File: src/rtl/opsum_glb_writer.sv
// opsum_glb_writer: drains packed opsum words into GLB SRAM writes.
// Optional lane ReLU at capture when OPSUM_WRITER_RELU_EN is defined.
//
// Ports:
//   clk, reset          clock, synchronous active-low reset
//   start               job launch pulse (honoured only in IDLE)
//   base_addr           GLB byte address of row 0 / word 0
//   row_stride          byte distance between row bases
//   row_cnt             rows in job (0 = empty job)
//   words_per_row       words per row, 1..4 (0 acts as 1)
//   opsum_ready/data    word presented by the opsum buffer
//   opsum_valid         writer consumes the presented word this cycle
//   glb_stall           GLB cannot take a write this cycle
//   glb_we/addr/wdata   GLB write port
//   busy, done          job status, done is a one-cycle pulse
module opsum_glb_writer #(
  parameter int DATA_W  = 32,
  parameter int ADDR_W  = 32,
  parameter int ROW_NUM = 32
) (
  input  logic              clk,
  input  logic              reset,
  input  logic              start,
  input  logic [ADDR_W-1:0] base_addr,
  input  logic [ADDR_W-1:0] row_stride,
  input  logic [5:0]        row_cnt,
  input  logic [2:0]        words_per_row,
  input  logic              opsum_ready,
  input  logic [DATA_W-1:0] opsum_data,
  output logic              opsum_valid,
  input  logic              glb_stall,
  output logic              glb_we,
  output logic [ADDR_W-1:0] glb_addr,
  output logic [DATA_W-1:0] glb_wdata,
  output logic              busy,
  output logic              done
);

  typedef enum logic [1:0] {
    S_IDLE,
    S_RUN,
    S_DRAIN,
    S_DONE
  } state_t;

  localparam logic [5:0] ROW_MAX = 6'(ROW_NUM);

  state_t            state;
  logic [ADDR_W-1:0] stride_q;
  logic [ADDR_W-1:0] row_base;
  logic [5:0]        row_cnt_q;
  logic [5:0]        wr_row;
  logic [2:0]        wpr_q;
  logic [2:0]        wr_word;

  logic [5:0]        rows_in;
  logic [2:0]        wpr_in;
  logic              cap;
  logic              wr_ok;
  logic              row_end;
  logic              last_word;

  // Clamp the job shape at launch so the counters stay in range.
  assign rows_in = (row_cnt > ROW_MAX) ? ROW_MAX : row_cnt;

  always_comb begin
    wpr_in = words_per_row;
    if (words_per_row == 3'd0)
      wpr_in = 3'd1;
    else if (words_per_row > 3'd4)
      wpr_in = 3'd4;
  end

  // Pull a word whenever OREG is empty or being written this cycle.
  assign opsum_valid = (state == S_RUN) && (!glb_we || !glb_stall);
  assign cap         = opsum_valid && opsum_ready;
  assign wr_ok       = glb_we && !glb_stall;
  assign row_end     = (wr_word == wpr_q - 3'd1);
  assign last_word   = row_end && (wr_row == row_cnt_q - 6'd1);
  assign busy        = (state != S_IDLE);

  function automatic logic [DATA_W-1:0] shape(
    input logic [DATA_W-1:0] d
  );
`ifdef OPSUM_WRITER_RELU_EN
    logic [DATA_W-1:0] r;
    r = d;
    for (int i = 0; i < DATA_W / 16; i++) begin
      if (r[16*i+15])
        r[16*i +: 16] = 16'h0000;
    end
    return r;
`else
    return d;
`endif
  endfunction

  always_ff @(posedge clk) begin
    if (!reset) begin
      state     <= S_IDLE;
      glb_we    <= 1'b0;
      glb_addr  <= '0;
      glb_wdata <= '0;
      done      <= 1'b0;
      stride_q  <= '0;
      row_base  <= '0;
      row_cnt_q <= '0;
      wpr_q     <= '0;
      wr_row    <= '0;
      wr_word   <= '0;
    end else begin
      done <= 1'b0;

      // OREG: a capture reloads it even if the old
      // word completes in the same cycle.
      if (cap) begin
        glb_we    <= 1'b1;
        glb_addr  <= row_base
                   + ADDR_W'({wr_word, 2'b00});
        glb_wdata <= shape(opsum_data);
        if (row_end) begin
          wr_word  <= '0;
          wr_row   <= wr_row + 6'd1;
          row_base <= row_base + stride_q;
        end else begin
          wr_word <= wr_word + 3'd1;
        end
      end else if (wr_ok) begin
        glb_we <= 1'b0;
      end

      unique case (state)
        S_IDLE: begin
          if (start) begin
            if (rows_in == 6'd0) begin
              state <= S_DONE;
            end else begin
              stride_q  <= row_stride;
              row_base  <= base_addr;
              row_cnt_q <= rows_in;
              wpr_q     <= wpr_in;
              wr_row    <= '0;
              wr_word   <= '0;
              state     <= S_RUN;
            end
          end
        end
        S_RUN: begin
          if (cap && last_word)
            state <= S_DRAIN;
        end
        S_DRAIN: begin
          if (wr_ok)
            state <= S_DONE;
        end
        S_DONE: begin
          done  <= 1'b1;
          state <= S_IDLE;
        end
        default: state <= S_IDLE;
      endcase
    end
  end

endmodule
File: config.mk
export PLATFORM = ihp-sg13g2
export DESIGN_NAME = opsum_glb_writer
export DESIGN_NICKNAME = d
export VERILOG_FILES = /design/src/rtl/opsum_glb_writer.sv
export SDC_FILE = /design/constraint.sdc
export NUM_CORES = 1
export LEC_CHECK = 0
export ABC_CLOCK_PERIOD_IN_PS = 3600
export BUFFER_PORTS_ARGS = -buffer_cell sg13g2_buf_1
export CAP_MARGIN = 20
export CORE_ASPECT_RATIO = 0.8
export CORE_MARGIN = 17
export CORE_UTILIZATION = 60
export DETAILED_ROUTE_END_ITERATION = 7
export PLACE_DENSITY = 0.86
export SLEW_MARGIN = 5
export SYNTH_ARGS = -nofsm -noshare
export SYNTH_HDL_FRONTEND = slang
export SYNTH_SLANG_ARGS = --single-unit
File: constraint.sdc
create_clock -name clk -period 3.6 [get_ports clk]
set_input_delay 0.72 -clock clk [delete_from_list [all_inputs] [get_ports clk]]
set_output_delay 0.72 -clock clk [all_outputs]
set_load 0.02 [all_outputs]
# After elaboration in Yosys (flattened, before gate mapping)
# Index checks and enable logic that the tools add are counted.
[totals]
regBits = 150
[classes]
addsub = 6
n_lt_le_gt_ge = 2
eq_ne = 8
mux = 26
bitwise_logic = 1
n_reduce_logical = 15
[op_table]
columns = ["cell", "n"]
rows = [
  ["$mux W32", 5],
  ["$mux W6", 6],
  ["$add A32 B32 Y32", 1],
  ["$add A32 B5 Y32", 1],
  ["$mux W3", 7],
  ["$mux W2", 4],
  ["$pmux W2 S4", 1],
  ["$add A6 B1 Y6 const B", 1],
  ["$eq A6 B6 Y1", 1],
  ["$gt A6 B6 Y1 const B", 1],
  ["$logic_not A6 Y1", 1],
  ["$reduce_and A3 Y1", 2],
  ["$sub A6 B1 Y6 const B", 1],
  ["$logic_and A1 B1 Y1", 5],
  ["$eq A2 B2 Y1 const B", 2],
  ["$ne A2 B2 Y1 const B", 2],
  ["$reduce_bool A2 Y1", 2],
  ["$add A3 B1 Y3 const B", 1],
  ["$eq A3 B3 Y1", 1],
  ["$gt A3 B3 Y1 const B", 1],
  ["$logic_not A3 Y1", 1],
  ["$mux W1", 3],
  ["$sub A3 B1 Y3 const B", 1],
  ["$eq A2 B1 Y1 const B", 1],
  ["5 further kinds", 6],
]

# Depth between registers and ports, before layout
# Gate-level depths: netlist (run 1).
[depth]
word_depth = 8
depth_mapped = 15
ltp_nobuf = 13

# Least setup slack after synthesis (run 1)
# Ideal clock, no wire load.
[synth_timing]
kind = "flip-flop to flip-flop"
from = "register row_base[2]"
to = "register glb_addr[31]"
path_stages_with_launch = 16
slack_ps = 1436
t_arrival_ps = 2041
period_less_slack_ps = 2164
n_path_buf = 2
setup_time_ps = 122
cell_sequence = "dfrbpq_1 -> buf_16 -> a21o_2 -> a221oi_1 -> nor4_2 -> nand4_1 -> nor3_2 -> and3_2 -> and3_2 -> and3_1 -> buf_8 -> nand3_1 -> or2_1 -> or2_1 -> xor2_1 -> a21oi_2"
[synth_via]
elab_chain_len = 1
[synth_rtl]
columns = ["item", "line_no", "rtl"]
rows = [
  ["start, declared", "50", "logic [ADDR_W-1:0] row_base;"],
  ["start signal, assigned", "124", "row_base <= row_base + stride_q;"],
  ["start signal, assigned", "139", "row_base <= base_addr;"],
  ["$add A32 B5 Y32", "119", "+ ADDR_W'({wr_word, 2'b00});"],
  ["end signal, assigned", "118", "glb_addr <= row_base"],
  ["end, declared", "33", "output logic [ADDR_W-1:0] glb_addr,"],
]
# Every way passes these cells.
# A chain may end at the register's enable or synchronous reset.

# Worst setup path after layout (run 1)
[layout_timing]
from = "register wr_word[1]"
to = "register glb_addr[31]"
[layout_via]
elab_chain_len = 1
[layout_rtl]
columns = ["item", "line_no", "rtl"]
rows = [
  ["start, declared", "54", "logic [2:0] wr_word;"],
  ["start signal, assigned", "126", "wr_word <= wr_word + 3'd1;"],
  ["$add A32 B5 Y32", "119", ""],
]
# Every way passes these cells.

==> out/qor.csv, run 1 <==
metric,value,unit
status,finished with violations,
violated checks,fanout limit,
Pleak,582,nW
Post-Place Cell Area,18500,um2
Metal4 WL,1360,um
CTS tree,done,
I/O pin cnt,178,
Max Fclk,0.400,GHz
Ant. Diodes,0,
DRT Metal2 WL,17600,um
hold_buf cts,0,
initial DRC count,463,
final setup TNS,0,ps
endpoints failing hold,0,
post-CTS setup buffer count,0,
xor/xnor cell area share of the yosys netlist,7.60,%
mux cell area share after synthesis,0.320,%
Reg2Reg Launch Point,wr_word[1],
Area Overhead vs Synth,18.0,%
# H-tree levels,5,
Starting Density,61.4,%
core box area,27700,um2
crit path from,wr_word[1],
minimum clock period,2500,ps
worst r2r path cells,13,
drt pass-1 iters,5,
fraction of layout cells with a size suffix above 1,4.31,%
R2R Setup Slk,1100,ps
Clock Latency Late Sink,370,ps
FP Rows,39,
PD cells,244,nW/um2
max-fanout violation count,1,
Compound-Gate Fraction of Synth Area,13.0,%
Die ar.,41000,um2
largest net degree at the start of global routing,17,
type of destination of the critical path,flop,
Psw,0.968,mW
register bit total from synthesis,150,
post-CTS sizing,0,
synth cell count leaders,"nand2_1, dfrbpq_1, a21oi_1",
Final setup viols,0,
Sw Share,19.8,%
HP Class,reg2reg,
area share of the largest cell type after synthesis,43.3,%
CTS Root Buffer Type,buf_8,
top-count cell post-synth,nand2_1,
synthesized area,17000,um2
Crit Path Class,reg2reg,
register area share after synthesis,43.3,%
CP required,3840,ps
final core occ,72.4,%
number of fillers in the final layout,1314,
Avg WL per Cell,22.7,um
Reg power frac,51.1,%
Mapped Cells,1152,
Comb power frac,9.9,%
CTS max path bufs,3,
Setup crit start kind,flop,
Pins Over Slew Limit,0,
residual DRC count,0,
dpl cells,1449,
synth warn,1,
non-filler instance count after layout,1508,
Final period util,69.5,%
Slew headroom,85.0,%
Tap Count,0,
Worst Clk Skew,6.02,ps
ANT nets after route,0,
Port Buffer Count,177,
clk sinks,150,
Die Width,222,um
final layout net count,1610,
worst reg2reg endpoint,glb_addr[31],
"Top FF cell, synth",dfrbpq_1,
Num CTS Buffers,49,
Final Cell Area,20000,um2
Die Ht,185,um
Max Fanout on Critical Path,8,
RSZ-0062 raised after global routing,false,
Area contributors post-synth,"dfrbpq_1, nand2_1, a21oi_1, nor2_1, xnor2_1",
Max-Cap Viols,0,
internal power,3.91,mW
CP arrival,2740,ps
post-DP HPWL,26900,um
GP Congestion,0.522,
initial antenna violation count,0,
largest family of logic cells by synthesized area,simple AND/OR/NAND/NOR gates,
critical path endpoint,glb_addr[31],
vias in the first global route,8647,
Total Wirelength,34200,um
total track usage,11.1,%
Vias/cell,5.61,
Clock power frac,39.0,%
clk slew on worst S/H paths,30,ps
post-synthesis simple-gate area fraction,26.1,%
first-pass GRT wire length,54100,um
Peak VDD IR,5.18,mV
via count,8463,
grt total ovfl,0,
Metal3 wire length,15200,um
slew of the pin with the lowest slew margin,375,ps
post-synthesis cell type count,39,
largest area contributor in the netlist,dfrbpq_1,
syn_area_per_cell,14.7,um2
## critical path, cell delays in order, from the launching register on
cell	delay, ps
dfrbpq_1	260
and3_1	190
a221oi_1	80
nor4_2	190
nand4_1	320
nor3_2	190
and3_2	210
and3_2	180
and3_1	180
nand3_1	130
or2_1	150
or2_1	110
xor2_1	110
a21oi_2	80
## worst min-delay path by stage
stage                              from  slack, ps  depth (start not counted)       endpoint
after floorplan                wpr_q[2]        290                          2       wpr_q[2]
after detailed placement  glb_wdata[28]        290                          2  glb_wdata[28]
after CTS                 glb_wdata[13]        300                          2  glb_wdata[13]
after global routing      glb_wdata[28]        300                          2  glb_wdata[28]
after global placement     glb_wdata[8]        280                          2   glb_wdata[8]
final                     glb_wdata[13]        290                          2  glb_wdata[13]
## cell families after synthesis
family | count (synthesis)
xor+xnor | 89
mux | 3
other cells | 1
simple gates | 539
flops | 150
buf+inv | 142
compound gates | 228
## routing by layer
metal,vias up,global-route usage [%],part of all wire [%]
Metal5,-,0,0.18
Metal4,4,0.257,4.0
Metal3,231,18.1,44
Metal2,3759,26.9,51
Metal1,4469,-,-
## power by group through the flow
| stage | clock network (mW) | registers, mW | logic (mW) |
|---|---|---|---|
| floorplan | 0 | 2.49 | 0.411 |
| global placement | 0 | 2.51 | 0.461 |
| detailed placement | 0 | 2.51 | 0.472 |
| CTS | 1.92 | 2.49 | 0.478 |
| global route | 2.01 | 2.51 | 0.539 |
| finish | 1.91 | 2.49 | 0.483 |
## final cells by class
class / instances / area, um2 / share of cell area [%]
flip-flops and latches: 150 / 7350 / 36.7
clock inverters: 10 / 54.4 / 0.272
clock buffers: 49 / 1500 / 7.50
inverters: 31 / 171 / 0.851
tie cells: 150 / 1090 / 5.43
repair buffers: 259 / 1880 / 9.40
multi-input cells: 859 / 7990 / 39.9
## registers in the layout, indices dropped and copies added, names as in the netlist
signal	flops
done	1
glb_addr	32
glb_wdata	32
glb_we	1
row_base	32
row_cnt_q	6
state	2
stride_q	32
wpr_q	3
wr_row	6
wr_word	3
## cell usage in the layout (no fill, tap or decap), drive strengths merged
| cell | n |
|---|---|
| or3 | 4 |
| tiehi | 150 |
| xor2 | 27 |
| a21o | 8 |
| dfrbpq | 150 |
| and3 | 14 |
| nor2 | 133 |
| inv | 41 |
| and2 | 25 |
| nand3 | 23 |
| a21oi | 138 |
| buf | 308 |
| a22oi | 13 |
| nand2b | 12 |
| nand3b | 7 |
| and4 | 6 |
| a221oi | 13 |
| mux2 | 3 |
| o21ai | 56 |
| xnor2 | 62 |
| nor4 | 7 |
| nor3 | 58 |
| nor2b | 11 |
| nand2 | 219 |
| nand4 | 4 |
| or4 | 2 |
| or2 | 14 |
## per-stage QoR
stage / setup WS (ps) / hold slack [ps] / power [mW]
CTS: 1120 / 295 / 4.89
global route: 949 / 304 / 5.05
finish: 1100 / 293 / 4.88
detailed placement: 1140 / 289 / 2.98
global placement: 1250 / 283 / 2.97
floorplan: 1440 / 287 / 2.90
Note: power is estimated with default switching activity, not from simulation.
==> run 2: changes to the inputs <==
--- a/config.mk
+++ b/config.mk
@@ -5,14 +5,15 @@
 export SDC_FILE = /design/constraint.sdc
 export NUM_CORES = 1
 export LEC_CHECK = 0
-export ABC_CLOCK_PERIOD_IN_PS = 3600
+export ABC_AREA = 1
+export ABC_CLOCK_PERIOD_IN_PS = 2500
 export BUFFER_PORTS_ARGS = -buffer_cell sg13g2_buf_1
 export CAP_MARGIN = 20
 export CORE_ASPECT_RATIO = 0.8
 export CORE_MARGIN = 17
-export CORE_UTILIZATION = 60
+export CORE_UTILIZATION = 57
 export DETAILED_ROUTE_END_ITERATION = 7
-export PLACE_DENSITY = 0.86
+export PLACE_DENSITY = 0.83
 export SLEW_MARGIN = 5
 export SYNTH_ARGS = -nofsm -noshare
 export SYNTH_HDL_FRONTEND = slang
==> constraint.sdc (replaced) <==
create_clock -name clk -period 2.5 [get_ports clk]
set_input_delay 0.5 -clock clk [delete_from_list [all_inputs] [get_ports clk]]
set_output_delay 0.5 -clock clk [all_outputs]
set_load 0.02 [all_outputs]
==> run 2 against run 1 <==
The flow finishes with violations (fanout limit, setup timing). Power grew 110%. Cell area grew 11%. Synthesized cell count shrank 4.3%. Die area shrank 3.5%. Sequential share of layout area shrank 3.6 points. First-iteration DRC count grew to 2.6 times the previous value. Clock power grew 48%. Area after synthesis shrank 8.9%. Highest routed layer unchanged.
==> out/qor.csv, run 2 <==
metric,value,unit,change
CTS tree,done,,
Hold Startpoint,glb_wdata[16],,
Starting Density,58.6,%,-2.8 points
CP required,2750,ps,-1090 ps
Max Fanout on Critical Path,2,,-6
Max Fclk,0.264,GHz,-34%
Avg WL per Cell,29.4,um,+29%
minimum clock period,3790,ps,+1290 ps
max-fanout violation count,1,,unchanged
fraction of layout cells with a size suffix above 1,11.4,%,+7.1 points
Post-Place Cell Area,18800,um2,+1.6%
residual DRC count,0,,unchanged
Die Ht,181,um,-1.7%
Mapped Cells,1103,,-4.3%
CTS Root Buffer Type,buf_8,,
Pins Over Slew Limit,0,,unchanged
GP Congestion,0.519,,-0.56%
Hold Path Cell Cnt,2,,unchanged
final worst slack,-1290,ps,-2390 ps
Ant. Diodes,0,,unchanged
Peak VDD IR,10.0,mV,+94%
Slew headroom,86.4,%,+1.3 points
slew of the pin with the lowest slew margin,342,ps,-33.7 ps
FP Rows,38,,-2.6%
ANT nets after route,0,,unchanged
Port Buffer Count,177,,unchanged
"Max stage delay cell, worst path",dfrbpq_2,,
clk slew on worst S/H paths,30,ps,about the same
R2R Setup Slk,-1290,ps,-2390 ps
peak per-stage delay on the critical path,200,ps,-120 ps
largest family of logic cells by synthesized area,simple AND/OR/NAND/NOR gates,,
number of fillers in the final layout,870,,-34%
Die ar.,39600,um2,-3.5%
PD cells,451,nW/um2,+85%
area share of the largest cell type after synthesis,47.5,%,+4.2 points
xor/xnor cell area share of the yosys netlist,4.13,%,-3.5 points
Die Width,218,um,-1.8%
Final setup viols,30,,+30
syn_area_per_cell,14.0,um2,-4.9%
violated checks,"fanout limit, setup timing",,
# H-tree levels,5,,unchanged
dpl cells,1568,,+8.2%
post-DP HPWL,27300,um,+1.6%
CP arrival,4040,ps,+1300 ps
register area share after synthesis,47.5,%,+4.2 points
type of destination of the critical path,flop,,
Reg2Reg Launch Point,row_base[0],,
post-synthesis simple-gate area fraction,21.9,%,-4.2 points
total power,10.1,mW,+110%
WHS Endpoint,glb_wdata[16],,
vias in the first global route,11900,,+37%
Setup crit start kind,flop,,
"most common cell after layout, fill and taps aside",buf_1,,
core box area,26400,um2,-4.6%
Vias/cell,6.10,,+8.8%
"commonest cells after routing, fill and taps aside","buf_1, inv_1, tiehi, nand2_1, dfrbpq_1",,
drt pass-1 iters,5,,unchanged
Final Cell Area,22300,um2,+11%
top-count cell post-synth,inv_1,,
register bit total from synthesis,150,,unchanged
CTS max path bufs,3,,unchanged
RSZ-0062 raised after global routing,true,,
initial DRC count,1194,,+160%
worst r2r path cells,42,,+29
mux cell area share after synthesis,0,%,-0.32 points
endpoints failing hold,0,,unchanged
grt total ovfl,0,,unchanged
final setup TNS,-21260,ps,"-21,260 ps"
synthesized area,15500,um2,-8.9%
I/O pin cnt,178,,unchanged
Area contributors post-synth,"dfrbpq_1, a21oi_1, o21ai_1, nand2_1, inv_1",,
Tap Count,0,,unchanged
crit path from,row_base[0],,
Total Wirelength,54300,um,+59%
via count,11300,,+33%
Crit Path Class,reg2reg,,
post-synthesis cell type count,33,,-15%
final core occ,84.4,%,+12 points
Final Hold Slack,289,ps,-4.22 ps
worst reg2reg endpoint,row_base[14],,
final layout net count,1949,,+21%
synth warn,1,,unchanged
largest area contributor in the netlist,dfrbpq_1,,
Worst Clk Skew,17.8,ps,+11.8 ps
status,finished with violations,,
Max-Cap Viols,0,,unchanged
first-pass GRT wire length,86700,um,+60%
synth cell count leaders,"inv_1, nand2_1, dfrbpq_1",,
Final period util,152,%,+82 points
Pleak,453,nW,-22%
non-filler instance count after layout,1847,,+22%
"most used cell, CP",buf_1,,
Area Overhead vs Synth,44.1,%,
pre-CTS WS,-645,ps,-1790 ps
initial antenna violation count,0,,unchanged
"Top FF cell, synth",dfrbpq_1,,
total track usage,19.3,%,+8.2 points
Compound-Gate Fraction of Synth Area,16.8,%,+3.8 points
clk sinks,150,,unchanged
Clock Latency Late Sink,380,ps,about the same
Num CTS Buffers,49,,unchanged
largest net degree at the start of global routing,17,,unchanged
HP Class,reg2reg,,
[run 2: cells by family after synthesis]
| group | after synthesis |
|---|---|
| buffers and inverters | 232 |
| AO/OA/AOI/OAI | 281 |
| flip-flops | 150 |
| AND/OR/NAND/NOR | 395 |
| other | 1 |
| XOR/XNOR | 44 |
[run 2: final cells by class]
type / count / area, um2 / share of cell area, %
flip-flops and latches: 150 / 7360 / 33.0
multi-input cells: 720 / 6780 / 30.4
repair buffers: 584 / 4430 / 19.9
clock buffers: 49 / 1500 / 6.75
tie cells: 150 / 1090 / 4.88
inverters: 184 / 1070 / 4.78
clock inverters: 10 / 54.4 / 0.244
[run 2: what timing repair did]
item                                    CTS  global route
gates resized for setup                  22            60
setup buffers                           411            98
cloned                                    0             0
endpoints found under the setup margin   16            41
hold endpoints to repair                  0             0
hold buffers                              0             0
pin swaps                                 8            28
[run 2: report_power, final]
group | switching (mW) | total [mW] | internal, mW
combinational | 1.97 | 2.90 | 0.935
clock | 0.922 | 2.83 | 1.91
sequential | 0.282 | 4.33 | 4.04
[run 2: routing by layer]
metal   wire (um)  track usage, %  part of all wire [%]  vias to the layer above
Metal1          -               -                     -                     4975
Metal2      24900            48.4                    46                     5162
Metal5        164               0                  0.30                        -
Metal4       9700            9.38                    18                       21
Metal3      19500            23.4                    36                     1115
[run 2: worst max-delay path: cells and delay by family, from the launching register on]
kind / cells / cell delay [ps]
AOI/OAI and AO/OA: 4 / 320
buffers and inverters: 22 / 1650
DFF: 1 / 200
and+or+nand+nor: 16 / 1490
[run 2: worst max-delay path by stage]
stage	endpoint	depth (start not counted)
3_5_place_dp	row_base[31]	38
5_1_grt	row_base[14]	42
6_report	row_base[14]	42
3_3_place_gp	row_base[31]	39
2_1_floorplan	glb_addr[31]	39
4_1_cts	row_base[31]	38
==> run 3: changes to the inputs <==
--- a/config.mk
+++ b/config.mk
@@ -9,11 +9,13 @@
 export ABC_CLOCK_PERIOD_IN_PS = 2500
 export BUFFER_PORTS_ARGS = -buffer_cell sg13g2_buf_1
 export CAP_MARGIN = 20
+export CELL_PAD_IN_SITES_DETAIL_PLACEMENT = 0
+export CELL_PAD_IN_SITES_GLOBAL_PLACEMENT = 1
 export CORE_ASPECT_RATIO = 0.8
 export CORE_MARGIN = 17
-export CORE_UTILIZATION = 57
+export CORE_UTILIZATION = 43
 export DETAILED_ROUTE_END_ITERATION = 7
-export PLACE_DENSITY = 0.83
+export PLACE_DENSITY = 0.82
 export SLEW_MARGIN = 5
 export SYNTH_ARGS = -nofsm -noshare
 export SYNTH_HDL_FRONTEND = slang
==> run 3 against run 2 <==
The flow still finishes with violations (fanout limit, setup timing). Final cell count fell by 0.54%. Clock power is 2% lower. Fmax rose by 12%. Power fell by 3.2%. Combinational power fell by 7%. Die area rose by 27%. Clock-buffer cell count unchanged. Clock skew grew 13 ps. Sequential power fell by 1%. Sequential cell count is the same. Cell area fell by 0.50%. Largest cell class unchanged. Largest power group unchanged.
==> out/qor.csv, run 3 (synthesis results as in run 2) <==
metric,value,unit,change
Pleak,936,nW,+110%
non-filler instance count after layout,1837,,-0.54%
max-fanout violation count,1,,unchanged
Final period util,135,%,-17 points
# H-tree levels,5,,unchanged
HP Class,reg2reg,,
drt pass-1 iters,4,,-1
Port Buffer Count,177,,unchanged
vias in the first global route,10900,,-8.0%
endpoints failing hold,0,,unchanged
Vias/cell,5.19,,-15%
"Max stage delay cell, worst path",dfrbpq_2,,
CTS tree,done,,
PD cells,439,nW/um2,-2.8%
Die Ht,204,um,+12%
peak per-stage delay on the critical path,200,ps,about the same
CTS Root Buffer Type,buf_8,,
clk slew on worst S/H paths,30,ps,about the same
Max Fanout on Critical Path,3,,+1
clk sinks,150,,unchanged
"most used cell, CP",nand2_2,,
CP required,2750,ps,about the same
Total Wirelength,42500,um,-22%
Area Overhead vs Synth,43.4,%,
Crit Path Class,reg2reg,,
Worst Clk Skew,30.9,ps,+13.1 ps
post-DP HPWL,28200,um,+3.2%
Ant. Diodes,0,,unchanged
slew of the pin with the lowest slew margin,272,ps,-69.5 ps
Tap Count,0,,unchanged
"commonest cells after routing, fill and taps aside","buf_1, inv_1, nand2_1, tiehi, dfrbpq_1",,
Final setup viols,25,,-17%
Num CTS Buffers,49,,unchanged
final layout net count,1939,,-0.51%
grt total ovfl,0,,unchanged
type of destination of the critical path,flop,,
via count,9541,,-15%
initial DRC count,555,,-54%
GP Congestion,0.547,,+5.4%
Die ar.,50100,um2,+27%
CTS max path bufs,3,,unchanged
Max Fclk,0.296,GHz,+12%
Peak VDD IR,8.76,mV,-13%
Starting Density,43.9,%,-15 points
first-pass GRT wire length,73100,um,-16%
Pins Over Slew Limit,0,,unchanged
Max-Cap Viols,0,,unchanged
minimum clock period,3380,ps,-419 ps
"most common cell after layout, fill and taps aside",buf_1,,
RSZ-0062 raised after global routing,true,,
Slew headroom,89.1,%,+2.8 points
Die Width,246,um,+13%
FP Rows,44,,+16%
largest net degree at the start of global routing,17,,unchanged
Avg WL per Cell,23.1,um,-21%
final worst slack,-876,ps,+419 ps
dpl cells,1585,,+1.1%
I/O pin cnt,178,,unchanged
Final Cell Area,22200,um2,-0.50%
total track usage,12.5,%,-6.8 points
core box area,35200,um2,+33%
status,finished with violations,,
CP arrival,3620,ps,-420 ps
hold_buf cts,0,,unchanged
Setup crit start kind,flop,,
ANT nets after route,0,,unchanged
initial antenna violation count,0,,unchanged
Clock Latency Late Sink,390,ps,about the same
fraction of layout cells with a size suffix above 1,11.1,%,-0.37 points
residual DRC count,0,,unchanged
violated checks,"fanout limit, setup timing",,
Post-Place Cell Area,19000,um2,+0.88%
==> run 3: final timing paths <==
| kind | startpoint | end | slack (ps) | cells after the start |
|---|---|---|---|---|
| hold / removal | glb_wdata[12] | glb_wdata[12] | 280 | 2 |
| setup / recovery | row_base[3] | row_base[31] | -880 | 40 |
| hold reg to reg | glb_wdata[12] | glb_wdata[12] | 280 | 2 |
| setup reg to reg | row_base[3] | row_base[31] | -880 | 40 |
==> run 3: final cells by class <==
type | count | area [um2]
timing repair buffer | 574 | 4390
clock buffer | 49 | 1500
fill | 1906 | 13000
sequential | 150 | 7360
inverter | 184 | 1060
clock inverter | 10 | 54.4
multi-input combinational | 720 | 6720
tie | 150 | 1090
==> run 3: worst max-delay path: cells and delay by family, from the launching register on <==
kind / cells / cell delay [ps]
simple gates: 38 / 2950
buf+inv: 2 / 100
flops: 1 / 200
==> run 3: layer usage <==
metal | up-vias | track usage, % | routed length (um)
Metal1 | 4969 | - | -
Metal2 | 4175 | 31.3 | 21900
Metal3 | 386 | 17.9 | 17600
Metal4 | 11 | 2.73 | 2990
Metal5 | - | 0 | 69
==> run 3: timing repair <==
| item | CTS | global route |
|---|---|---|
| resized for setup | 17 | 50 |
| hold endpoints to repair | 0 | 0 |
| setup buffers | 443 | 50 |
| pin swaps | 5 | 43 |
| setup endpoints to repair | 15 | 40 |
| cloned | 0 | 0 |
==> run 3: where the power goes <==
group	internal, mW	switching, mW
registers	4.04	0.224
logic	0.975	1.72
clock network	1.91	0.861
==> run 3: per-stage QoR <==
step / hold WS [ps] / setup slack, ps / util [%] / TNS (ps) / power, mW
finish: 283 / -876 / 63.0 / -12570 / 9.74
global route: 249 / -1190 / 63.0 / -20100 / 10.3
CTS: 277 / -476 / 67.5 / -11360 / 9.69
detailed placement: 279 / -508 / 53.8 / -4340 / 6.67
global placement: 274 / -410 / 53.8 / -3350 / 6.62
floorplan: 276 / -388 / - / -1970 / 5.83
